### src/rtl/prbs_pkg.sv
// prbs_pkg: shared constants for the parallel PRBS checker.
// poly_sel codes, per-polynomial length/tap tables, FSM state type.
package prbs_pkg;

  localparam int MAX_LEN = 31;

  localparam logic [2:0] SEL_PRBS7  = 3'd0;
  localparam logic [2:0] SEL_PRBS9  = 3'd1;
  localparam logic [2:0] SEL_PRBS15 = 3'd2;
  localparam logic [2:0] SEL_PRBS23 = 3'd3;
  localparam logic [2:0] SEL_PRBS31 = 3'd4;

  typedef enum logic {
    ST_SEARCH = 1'b0,
    ST_LOCKED = 1'b1
  } chk_state_e;

  // Codes 5..7 fall through to PRBS31.
  function automatic logic [4:0] poly_len(input logic [2:0] sel);
    logic [4:0] r;
    unique case (sel)
      SEL_PRBS7:  r = 5'd7;
      SEL_PRBS9:  r = 5'd9;
      SEL_PRBS15: r = 5'd15;
      SEL_PRBS23: r = 5'd23;
      default:    r = 5'd31;
    endcase
    return r;
  endfunction

  function automatic logic [4:0] poly_tap_a(input logic [2:0] sel);
    logic [4:0] r;
    unique case (sel)
      SEL_PRBS7:  r = 5'd6;
      SEL_PRBS9:  r = 5'd8;
      SEL_PRBS15: r = 5'd14;
      SEL_PRBS23: r = 5'd22;
      default:    r = 5'd30;
    endcase
    return r;
  endfunction

  function automatic logic [4:0] poly_tap_b(input logic [2:0] sel);
    logic [4:0] r;
    unique case (sel)
      SEL_PRBS7:  r = 5'd5;
      SEL_PRBS9:  r = 5'd4;
      SEL_PRBS15: r = 5'd13;
      SEL_PRBS23: r = 5'd17;
      default:    r = 5'd27;
    endcase
    return r;
  endfunction

endpackage

### src/rtl/prbs_par_lfsr.sv
// prbs_par_lfsr: W-step unrolled Fibonacci PRBS predictor (combinational).
// Ports: poly_sel_i, sync_i (1: shift in received bits, 0: shift in
// predicted bits), state_i/state_o (31-bit history, bit 0 newest),
// bits_i (bit W-1 oldest), pred_o (predicted bit per position).
module prbs_par_lfsr
  import prbs_pkg::*;
#(
  parameter int W = 8
) (
  input  logic [2:0]         poly_sel_i,
  input  logic               sync_i,
  input  logic [MAX_LEN-1:0] state_i,
  input  logic [W-1:0]       bits_i,
  output logic [W-1:0]       pred_o,
  output logic [MAX_LEN-1:0] state_o
);

  logic [4:0]         tap_a;
  logic [4:0]         tap_b;
  logic [MAX_LEN-1:0] s;
  logic               p;

  assign tap_a = poly_tap_a(poly_sel_i);
  assign tap_b = poly_tap_b(poly_sel_i);

  always_comb begin
    s      = state_i;
    p      = 1'b0;
    pred_o = '0;
    for (int i = W - 1; i >= 0; i--) begin
      p         = s[tap_a] ^ s[tap_b];
      pred_o[i] = p;
      s         = {s[MAX_LEN-2:0], sync_i ? bits_i[i] : p};
    end
    state_o = s;
  end

endmodule

### config.mk
export PLATFORM = asap7
export DESIGN_NAME = prbs_par_lfsr
export DESIGN_NICKNAME = d
export VERILOG_FILES = /design/src/rtl/prbs_pkg.sv /design/src/rtl/prbs_par_lfsr.sv
export SDC_FILE = /design/constraint.sdc
export NUM_CORES = 1
export LEC_CHECK = 0
export CORE_UTILIZATION = 60
export CORNER = TC
export DETAILED_ROUTE_END_ITERATION = 10
export DONT_BUFFER_PORTS = 1
export GPL_ROUTABILITY_DRIVEN = 0
export PLACE_DENSITY = 0.81
export SLEW_MARGIN = 5
export SYNTH_ARGS = -nofsm -noshare
export SYNTH_HDL_FRONTEND = slang
export SYNTH_SLANG_ARGS = --single-unit
### constraint.sdc
# times in ps, capacitances in fF
create_clock -name vclk -period 340
set_input_delay 34 -clock vclk [all_inputs]
set_output_delay 34 -clock vclk [all_outputs]
set_load 2 [all_outputs]
; Word-level counts from Yosys, hierarchy flattened
; Index checks and enable logic that the tools add are counted.
[classes]
magnitude_cmp = 2
n_eq_ne = 3
n_mux = 42
bitwise_logic = 8
n_reduce_logical = 1
[op_table]
columns = op, n
row1 = $bmux W1 S5, 16
row2 = $pmux W5 S4, 2
row3 = $mux W1, 24
row4 = $lt A5 B6 Y1 const B, 2
row5 = $xor A1 B1 Y1, 8
row6 = $eq A3 B2 Y1 const B, 2
row7 = $eq A3 B1 Y1 const B, 1
row8 = $logic_not A3 Y1, 1
[totals]
regBits = 0
input_bits = 43
output_inout_bits = 39
word_cells = 56

; Logic depth before layout (Yosys ltp)
; Gate-level depths: netlist of run 1.
[logic_depth]
word_depth = 34
mapped_depth = 10
mapped_depth_nobuf = 8

; Worst setup path after synthesis of run 1
; OpenSTA, ideal clock, no wires.
[synth_path]
kind = input to output
from = input poly_sel_i[1]
to = output state_o[0]
t_arrival_ps = 311.3
required_time_ps = 306.0
setup_slack_ps = -5.3
cell_stages = 9
path_buffers = 1
cell_sequence = BUFx6f > NAND2x1 > OAI22x1 > OR3x1 > OR5x1 > OA211x2 > OA31x2 > XOR2x2 > AO21x2
[synth_via]
elab_chain_cells = 34
word_cells_on_any_way = 54
classes_between = eq/ne (3) / mux (42) / bitwise (8) / reduce/logical (1)
[synth_rtl]
columns = element, line
row1 = start: declaration, prbs_par_lfsr.sv:10  ; input logic [2:0] poly_sel_i,
row2 = "$eq A3 B2 Y1, or another cell as far along", "prbs_pkg.sv:33, prbs_pkg.sv:45"
row3 = "$pmux W5 S4, on equally long branches", "prbs_pkg.sv:33, prbs_pkg.sv:45"
row4 = $bmux W1 S5, prbs_par_lfsr.sv:31  ; p = s[tap_a] ^ s[tap_b];
row5 = $mux W1 (not written as such), prbs_par_lfsr.sv:31
row6 = $xor A1 B1 Y1, prbs_par_lfsr.sv:31
row7 = $mux W1, prbs_par_lfsr.sv:33  ; s = {s[MAX_LEN-2:0], sync_i ? bits_i[i] : p};
row8 = $bmux W1 S5, prbs_par_lfsr.sv:31
row9 = $mux W1 (not written as such), prbs_par_lfsr.sv:31
row10 = (+19 left out), -
row11 = $mux W1 (not written as such), prbs_par_lfsr.sv:31
row12 = $xor A1 B1 Y1, prbs_par_lfsr.sv:31
row13 = $mux W1, prbs_par_lfsr.sv:33
row14 = $bmux W1 S5, prbs_par_lfsr.sv:31
row15 = $mux W1 (not written as such), prbs_par_lfsr.sv:31
row16 = $xor A1 B1 Y1 *, prbs_par_lfsr.sv:31
row17 = via p, prbs_par_lfsr.sv:21  ; logic p;
row18 = $mux W1 *, prbs_par_lfsr.sv:33
row19 = end: declaration, prbs_par_lfsr.sv:15  ; output logic [MAX_LEN-1:0] state_o
; The timed path passes the listed nets; every way through them passes the cells marked *. The select of a mux whose other input is x is not followed.

; Worst setup path after layout of run 1
[layout_path]
from = input poly_sel_i[1]
to = output pred_o[2]
[layout_via]
elab_chain_cells = 25
word_cells_on_any_way = 41
classes_between = eq/ne (3) / mux (31) / bitwise (6) / reduce/logical (1)
[layout_rtl]
columns = element, line
row1 = "$eq A3 B2 Y1, or another cell as far along", "prbs_pkg.sv:33, prbs_pkg.sv:45"
row2 = "$pmux W5 S4, on equally long branches", "prbs_pkg.sv:33, prbs_pkg.sv:45"
row3 = $bmux W1 S5, prbs_par_lfsr.sv:31
row4 = $mux W1 (not written as such), prbs_par_lfsr.sv:31
row5 = $xor A1 B1 Y1, prbs_par_lfsr.sv:31
row6 = $mux W1, prbs_par_lfsr.sv:33
row7 = $bmux W1 S5, prbs_par_lfsr.sv:31
row8 = $mux W1 (not written as such), prbs_par_lfsr.sv:31
row9 = (+9 left out), -
row10 = $mux W1, prbs_par_lfsr.sv:33
row11 = $bmux W1 S5, prbs_par_lfsr.sv:31
row12 = $mux W1 (not written as such), prbs_par_lfsr.sv:31
row13 = $xor A1 B1 Y1, prbs_par_lfsr.sv:31
row14 = $mux W1, prbs_par_lfsr.sv:33
row15 = $bmux W1 S5, prbs_par_lfsr.sv:31
row16 = $mux W1 (not written as such), prbs_par_lfsr.sv:31
row17 = $xor A1 B1 Y1 *, prbs_par_lfsr.sv:31
row18 = end: declaration, prbs_par_lfsr.sv:14  ; output logic [W-1:0] pred_o,
; Every way passes the cells marked *; elsewhere a longest branch is shown, timed or not. The select of a mux whose other input is x is not followed.

==> parameters.txt, run 1 <==
Parameter                              Value

Drt
  Antenna viol nets, final ... 0
  Highest routing layer actually used ... M5
  Wl on M2 ... 135 um
  Total number of vias ... 1,699
  WL M3 ... 225 um
  Post-route DRC ... 0
  M4 wire len ... 87 um
  Sum of routed wire length over all layers ... 487 um
  Iteration count of the initial detailed-routing pass ... 4
  Via density per instance ... 7.87
  WL/cell ... 2.25 um
  Iteration-0 DRC count of the detailed router ... 38

Global route
  Overall Global Routing Usage ... 9.45%
  Pin count of the biggest net entering global routing ... 33
  Via count of the first global-routing pass ... 1,615
  GR Overflow Total ... 0
  Global-route wire length before repair ... 760 um

Hold path
  Hold Path Class ... in2out
  Hold path cells ... 0

Timing
  Hold Fails Final Rpt ... 0
  Hold slack ... 68.0 ps
  RSZ-0062 raised after global routing ... no
  Final critical-path share of the clock period ... 98.2%
  Setup-violating endpoint count in the final report ... 0
  Worst-Margin Slew ... 50.7 ps
  Slew headroom ... 84.1%
  Final number of max-transition violations ... 0
  Maximum clock frequency ... 3000 MHz
  Final worst path period need ... 334 ps
  Setup_tns ... 0 ps

Logic synthesis
  Number of standard cells after synthesis ... 201
  Seq/Total Area, Yosys ... 0%
  Yosys warning count ... 1
  Number of nets in the synthesized netlist ... 244
  Summed instance area of the synthesized netlist ... 20.9 sq um
  Yosys cell types ... 41
  Syn_area_per_cell ... 0.104 sq um

Power and ir drop
  Max VDD drop ... 0.00193 V
  Total chip power ... 67.7 uW
  Leak ... 14.0 nW
  Cell Pwr Density ... 3460 nW/um^2

Worst setup path
  Critical path endpoint category ... primary output
  Buf/Inv on CP ... 0
  Max stage delay cell, worst path ... OR5x1
  Required time at the endpoint of the critical path ... 306 ps
  Delay contributed by the slowest stage of the critical path ... 49 ps
  Data arrival time of the critical path ... 300 ps
  Dominant delay contributor by cell family on the critical path ... compound AO/OA/AOI/OAI gates
  Largest fanout of any net on the critical path ... 26
  Setup CP Type ... in2out
  Logic depth of the worst setup path including buffers ... 8
  Cell chain of the critical path ... NOR2x2, OA211x2, AOI211x1, NOR3x1, OR5x1, AO221x1, AO21x1, XOR2x2
  Setup crit start kind ... input pin

Layout
  Sequential cell count ... 0
  Post-route standard cell area excluding fillers ... 19.6 sq um
  Leading cell types in the layout, fill and taps excluded ... INVx1 (15), AO21x1 (15), NAND2x1 (13)
  Area of all sequential standard cells ... 0 sq um
  Number of clock buffer instances in the layout ... 0
  Number of nets in the final layout ... 219
  Filler cell count in the final layout ... 191
  Area growth from synthesis to final layout ... -6.48%
  Share of final-layout standard cells stronger than drive strength 1 ... 43.1%
  # diodes ... 0

Placed design
  Port Buf Inserts ... 0
  Half-perimeter wire length of the detailed placement result ... 405 um
  DP Area ... 19.6 sq um

Die
  Die span in y ... 7.91 um
  Number of core rows ... 21
  Boundary Pins ... 82
  Horizontal die dimension ... 7.91 um
  Starting utilization of the core area ... 63.3%
  Area of the die ... 62.5 sq um
  CORE AREA ... 33.1 sq um

CTS
  Number of instances resized during post-cts repair ... 0
  Number of buffers added to fix hold violations after cts ... 0
  Setup Buffers After CTS ... 0

Run status
  Run status ... completed

Flow run
  Max-capacitance violation count ... 0
==> per-stage QoR <==
step                      setup WS (ps)  std cells  util (%)
after floorplan                    1.48        201         -
after CTS                          10.7        216      59.2
after global routing               1.44        216      59.2
after detailed placement           11.1        216      59.2
after global placement             15.9        216      59.2
final                              6.26        216      59.2
==> synth_stat cells (3+ instances only) <==
| cell type | n | area [sq um] |
|---|---|---|
| BUFx2 | 25 | 1.82 |
| INVx1 | 16 | 0.700 |
| AO21x1 | 15 | 1.31 |
| NAND2x1 | 14 | 1.22 |
| AND2x2 | 12 | 1.05 |
| OA21x2 | 11 | 1.12 |
| NOR2x1 | 9 | 0.787 |
| OA211x2 | 9 | 1.05 |
| AND3x1 | 8 | 0.700 |
| BUFx8 | 7 | 1.22 |
| OR2x2 | 7 | 0.612 |
| OR3x1 | 7 | 0.612 |
| OA31x2 | 6 | 1.31 |
| XOR2x2 | 6 | 0.962 |
| AOI21x1 | 5 | 0.583 |
| OAI21x1 | 4 | 0.467 |
| AO221x1 | 3 | 0.437 |
| AOI211x1 | 3 | 0.525 |
| OAI22x1 | 3 | 0.437 |
==> cell families after synthesis <==
logic type	synth area share [%]
AO/OA/AOI/OAI	40.6
AND/OR/NAND/NOR	32.9
buffers and inverters	21.2
XOR/XNOR	5.37
==> layout make-up <==
class / instances / area (sq um) / area share (%)
inverters: 16 / 0.714 / 3.65
multi-input cells: 147 / 16.5 / 84.6
well taps: 42 / 1.22 / 6.26
repair buffers: 11 / 1.08 / 5.51
==> per-layer routing <==
layer  track usage, %  vias to the layer above
M1                  -                      643
M2               20.2                      829
M3               19.0                      172
M4               3.72                       55
M5               3.07                        0
M6                  0                        0
M7                  0                        -
==> path summary, 6_finish.rpt <==
| kind | start | end | slack, ps |
|---|---|---|---|
| setup / recovery | poly_sel_i[1] | pred_o[2] | 6 |
| hold / removal | state_i[20] | state_o[28] | 68 |
==> power by group <==
group	switching, mW	internal (mW)	leakage, nW
combinational	0.0317	0.0360	14.0
sequential	0	0	0
clock	0	0	0
Power figures use the tool's default switching activity.
==> run 2: changes to the inputs <==
CELL_PAD_IN_SITES_DETAIL_PLACEMENT = 1   (was unset)
CELL_PAD_IN_SITES_GLOBAL_PLACEMENT = 1   (was unset)
CORE_UTILIZATION = 43   (was 60)
PLACE_DENSITY = unset   (was 0.81)
PLACE_DENSITY_LB_ADDON = 0.1   (was unset)
==> parameters.txt, run 2 (synthesized netlist as in run 1, its figures left out) <==
Parameter                              Value

Run status
  Run status ... completed

Timing
  Setup-violating endpoint count in the final report ... 0
  Maximum clock frequency ... 3030 MHz
  Final number of max-transition violations ... 0
  Final critical-path share of the clock period ... 97.1%
  Worst-Margin Slew ... 50.5 ps
  Hold Fails Final Rpt ... 0
  Setup_tns ... 0 ps
  Final worst path period need ... 330 ps
  Slew headroom ... 84.2%
  Hold slack ... 68.0 ps
  Crit path setup slack, layout ... 9.77 ps
  RSZ-0062 raised after global routing ... no

Power and ir drop
  Leak ... 14.2 nW
  P_int ... 36.1 uW
  Clock network power share ... 0%
  Combinational group share of total power ... 100.0%
  Switching part of the total ... 47.1%
  Total chip power ... 68.2 uW
  Switching component of the power ... 32.1 uW
  Max VDD drop ... 0.000355 V
  Cell Pwr Density ... 3430 nW/um^2
  Relative contribution of sequential cells to total power ... 0%

Placed design
  Port Buf Inserts ... 0
  Half-perimeter wire length of the detailed placement result ... 444 um
  DP Area ... 19.7 sq um
  Post-placement setup slack ... 6.62 ps
  Number of placed cells counting well taps ... 224

Worst setup path
  Setup crit start kind ... input pin
  Data arrival time of the critical path ... 296 ps
  Cell chain of the critical path ... XOR2x2, NOR2x1, OR4x1, OA211x2, OA31x2, AO221x1, AO21x1, XOR2x2
  Largest fanout of any net on the critical path ... 26
  Setup CP Type ... in2out
  Delay contributed by the slowest stage of the critical path ... 41 ps
  Dominant delay contributor by cell family on the critical path ... compound AO/OA/AOI/OAI gates
  Buf/Inv on CP ... 0
  Most used cell, CP ... XOR2x2
  Required time at the endpoint of the critical path ... 306 ps
  Critical path endpoint category ... primary output
  Max stage delay cell, worst path ... OA211x2

Global route
  Global-route wire length before repair ... 812 um
  GR Overflow Total ... 0
  Pin count of the biggest net entering global routing ... 33
  Overall Global Routing Usage ... 8.05%
  Via count of the first global-routing pass ... 1,637

Die
  Die span in y ... 8.98 um
  Area of the die ... 80.6 sq um
  Number of core rows ... 25
  CORE AREA ... 46.7 sq um
  Horizontal die dimension ... 8.98 um
  Boundary Pins ... 82
  Starting utilization of the core area ... 44.8%

Drt
  Wl on M2 ... 200 um
  Iteration-0 DRC count of the detailed router ... 25
  Sum of routed wire length over all layers ... 540 um
  Total number of vias ... 1,690
  Via density per instance ... 7.51
  Post-route DRC ... 0
  Antenna viol nets, final ... 0
  Iteration count of the initial detailed-routing pass ... 2
  WL M3 ... 244 um
  M4 wire len ... 65 um
  WL/cell ... 2.40 um

Layout
  Number of nets in the final layout ... 220
  Area of all sequential standard cells ... 0 sq um
  Post-route standard cell area excluding fillers ... 19.9 sq um
  Leading cell types in the layout, fill and taps excluded ... AO21x1 (15), INVx1 (14), NAND2x1 (13)
  Area growth from synthesis to final layout ... -5.09%
  Utilization after layout ... 42.6%
  Number of clock buffer instances in the layout ... 0
  Commonest non-fill, non-tap cell in the layout ... AO21x1
  Sequential cell count ... 0
  Share of final-layout standard cells stronger than drive strength 1 ... 44.6%
  Non-Filler Instances ... 225
  # diodes ... 0

Hold path
  Hold Path Class ... in2out

Flow run
  Max-capacitance violation count ... 0
[run 2: layer usage]
metal	track usage (%)	part of all wire, %
M2	16.7	37
M6	0	0
M5	2.03	5.6
M7	0	0
M3	16.4	45
M4	3.78	12
[run 2: layout make-up]
type / instances / area (sq um)
tap: 50 / 1.46
fill: 326 / 26.8
multi-input combinational: 147 / 16.6
timing repair buffer: 12 / 1.11
inverter: 16 / 0.729
[run 2: worst paths after layout]
kind	from	to	depth (start not counted)
setup / recovery	poly_sel_i[1]	pred_o[2]	8
hold / removal	state_i[13]	state_o[21]	0
[run 2: power groups by stage]
stage	combinational, mW	clock [mW]	sequential, mW
CTS	0.0686	0	0
global placement	0.0679	0	0
global route	0.0711	0	0
floorplan	0.0754	0	0
finish	0.0682	0	0
detailed placement	0.0685	0	0
[run 2: timing repair]
action	CTS	global route
setup buffers	0	1
gates resized for setup	0	2
hold buffers	0	0
endpoints found under the setup margin	0	3
==> run 3: changes to the inputs <==
CORE_UTILIZATION = 51   (was 43)
PLACE_DENSITY = 0.95   (was unset)
PLACE_DENSITY_LB_ADDON = unset   (was 0.1)
clock period = 420 ps   (was 340 ps; I/O delays follow)
==> parameters.txt, run 3 (synthesized netlist as in run 1, its figures left out) <==
Parameter                              Value

Run status
  Run status ... completed

Timing
  Hold slack ... 84.0 ps
  Maximum clock frequency ... 2680 MHz
  RSZ-0062 raised after global routing ... no
  Final critical-path share of the clock period ... 88.9%
  Setup_tns ... 0 ps
  Setup-violating endpoint count in the final report ... 0
  Worst-Margin Slew ... 89.0 ps
  Final worst path period need ... 373 ps
  Final number of max-transition violations ... 0
  Slew headroom ... 72.2%
  Hold Fails Final Rpt ... 0

Worst setup path
  Cell chain of the critical path ... INVx1, BUFx3, NOR2x1, AO221x1, XOR2x2, OA211x2, OA31x2, OA21x2, OA31x2
  Setup CP Type ... in2out
  Delay contributed by the slowest stage of the critical path ... 47 ps
  Max stage delay cell, worst path ... XOR2x2
  Critical path endpoint category ... primary output
  Required time at the endpoint of the critical path ... 378 ps
  Data arrival time of the critical path ... 331 ps
  Buf/Inv on CP ... 2
  Dominant delay contributor by cell family on the critical path ... compound AO/OA/AOI/OAI gates
  Largest fanout of any net on the critical path ... 22
  Setup crit start kind ... input pin
  Most used cell, CP ... OA31x2

Global route
  Overall Global Routing Usage ... 9.24%
  Pin count of the biggest net entering global routing ... 33
  Via count of the first global-routing pass ... 1,706
  GR Overflow Total ... 0
  Global-route wire length before repair ... 824 um

CTS
  Number of instances resized during post-cts repair ... 0
  Setup Buffers After CTS ... 0
  Number of buffers added to fix hold violations after cts ... 0

Hold path
  Startpoint of the lowest-slack hold path ... state_i[14]
  Hold Path Class ... in2out
  Hold endpoint ... state_o[22]
  Hold path cells ... 0

Die
  Area of the die ... 70.6 sq um
  Number of core rows ... 23
  Die span in y ... 8.41 um
  CORE AREA ... 39.6 sq um
  Horizontal die dimension ... 8.41 um
  Starting utilization of the core area ... 52.9%
  Boundary Pins ... 82

Layout
  Number of clock buffer instances in the layout ... 0
  Area of all sequential standard cells ... 0 sq um
  # diodes ... 0
  Sequential cell count ... 0
  Share of final-layout standard cells stronger than drive strength 1 ... 39.5%
  Number of nets in the final layout ... 212
  Leading cell types in the layout, fill and taps excluded ... INVx1 (16), AO21x1 (15), NAND2x1 (14)
  Area growth from synthesis to final layout ... -9.75%
  Filler cell count in the final layout ... 297
  Commonest non-fill, non-tap cell in the layout ... INVx1

Drt
  Post-route DRC ... 0
  Sum of routed wire length over all layers ... 539 um
  Iteration-0 DRC count of the detailed router ... 61
  Antenna viol nets, final ... 0
  Iteration count of the initial detailed-routing pass ... 4
  Via density per instance ... 8.11
  WL/cell ... 2.53 um
  Total number of vias ... 1,727

Power and ir drop
  Cell Pwr Density ... 2700 nW/um^2
  Leak ... 13.0 nW
  Total chip power ... 51.0 uW
  Max VDD drop ... 0.000649 V

Placed design
  Half-perimeter wire length of the detailed placement result ... 442 um
  Port Buf Inserts ... 0

Flow run
  Max-capacitance violation count ... 0
run 3: worst max path at each step:
stage	startpoint	to	slack, ps	cells past startpoint
floorplan	poly_sel_i[1]	state_o[0]	59	9
global placement	poly_sel_i[2]	pred_o[2]	53	8
detailed placement	poly_sel_i[2]	state_o[1]	47	9
CTS	poly_sel_i[2]	state_o[1]	47	9
global route	poly_sel_i[2]	pred_o[2]	38	8
finish	poly_sel_i[2]	state_o[1]	47	9
run 3: metrics by stage:
stage / instances / instance area [sq um] / util [%] / worst slack [ps]
global route: 213 / 18.9 / 47.7 / 37.6
detailed placement: 213 / 18.9 / 47.7 / 47.0
floorplan: 201 / 20.9 / - / 58.7
finish: 213 / 18.9 / 47.7 / 46.5
CTS: 213 / 18.9 / 47.7 / 46.9
global placement: 213 / 18.9 / 47.7 / 53.5
run 3: power breakdown:
part | leakage [nW] | switching, mW | internal (mW)
Clock | 0 | 0 | 0
Sequential | 0 | 0 | 0
Combinational | 13.0 | 0.0254 | 0.0257
run 3: area by class of cell:
type / instances / area, sq um / share of cell area [%]
well taps: 46 / 1.34 / 7.10
inverters: 16 / 0.700 / 3.71
multi-input cells: 147 / 16.5 / 87.3
repair buffers: 4 / 0.350 / 1.85
run 3: layer usage:
layer | wire length (um) | track usage [%]
M3 | 251 | 19.4
M5 | 27 | 1.83
M2 | 163 | 19.1
M7 | 0 | 0
M4 | 97 | 4.38
M6 | 0 | 0
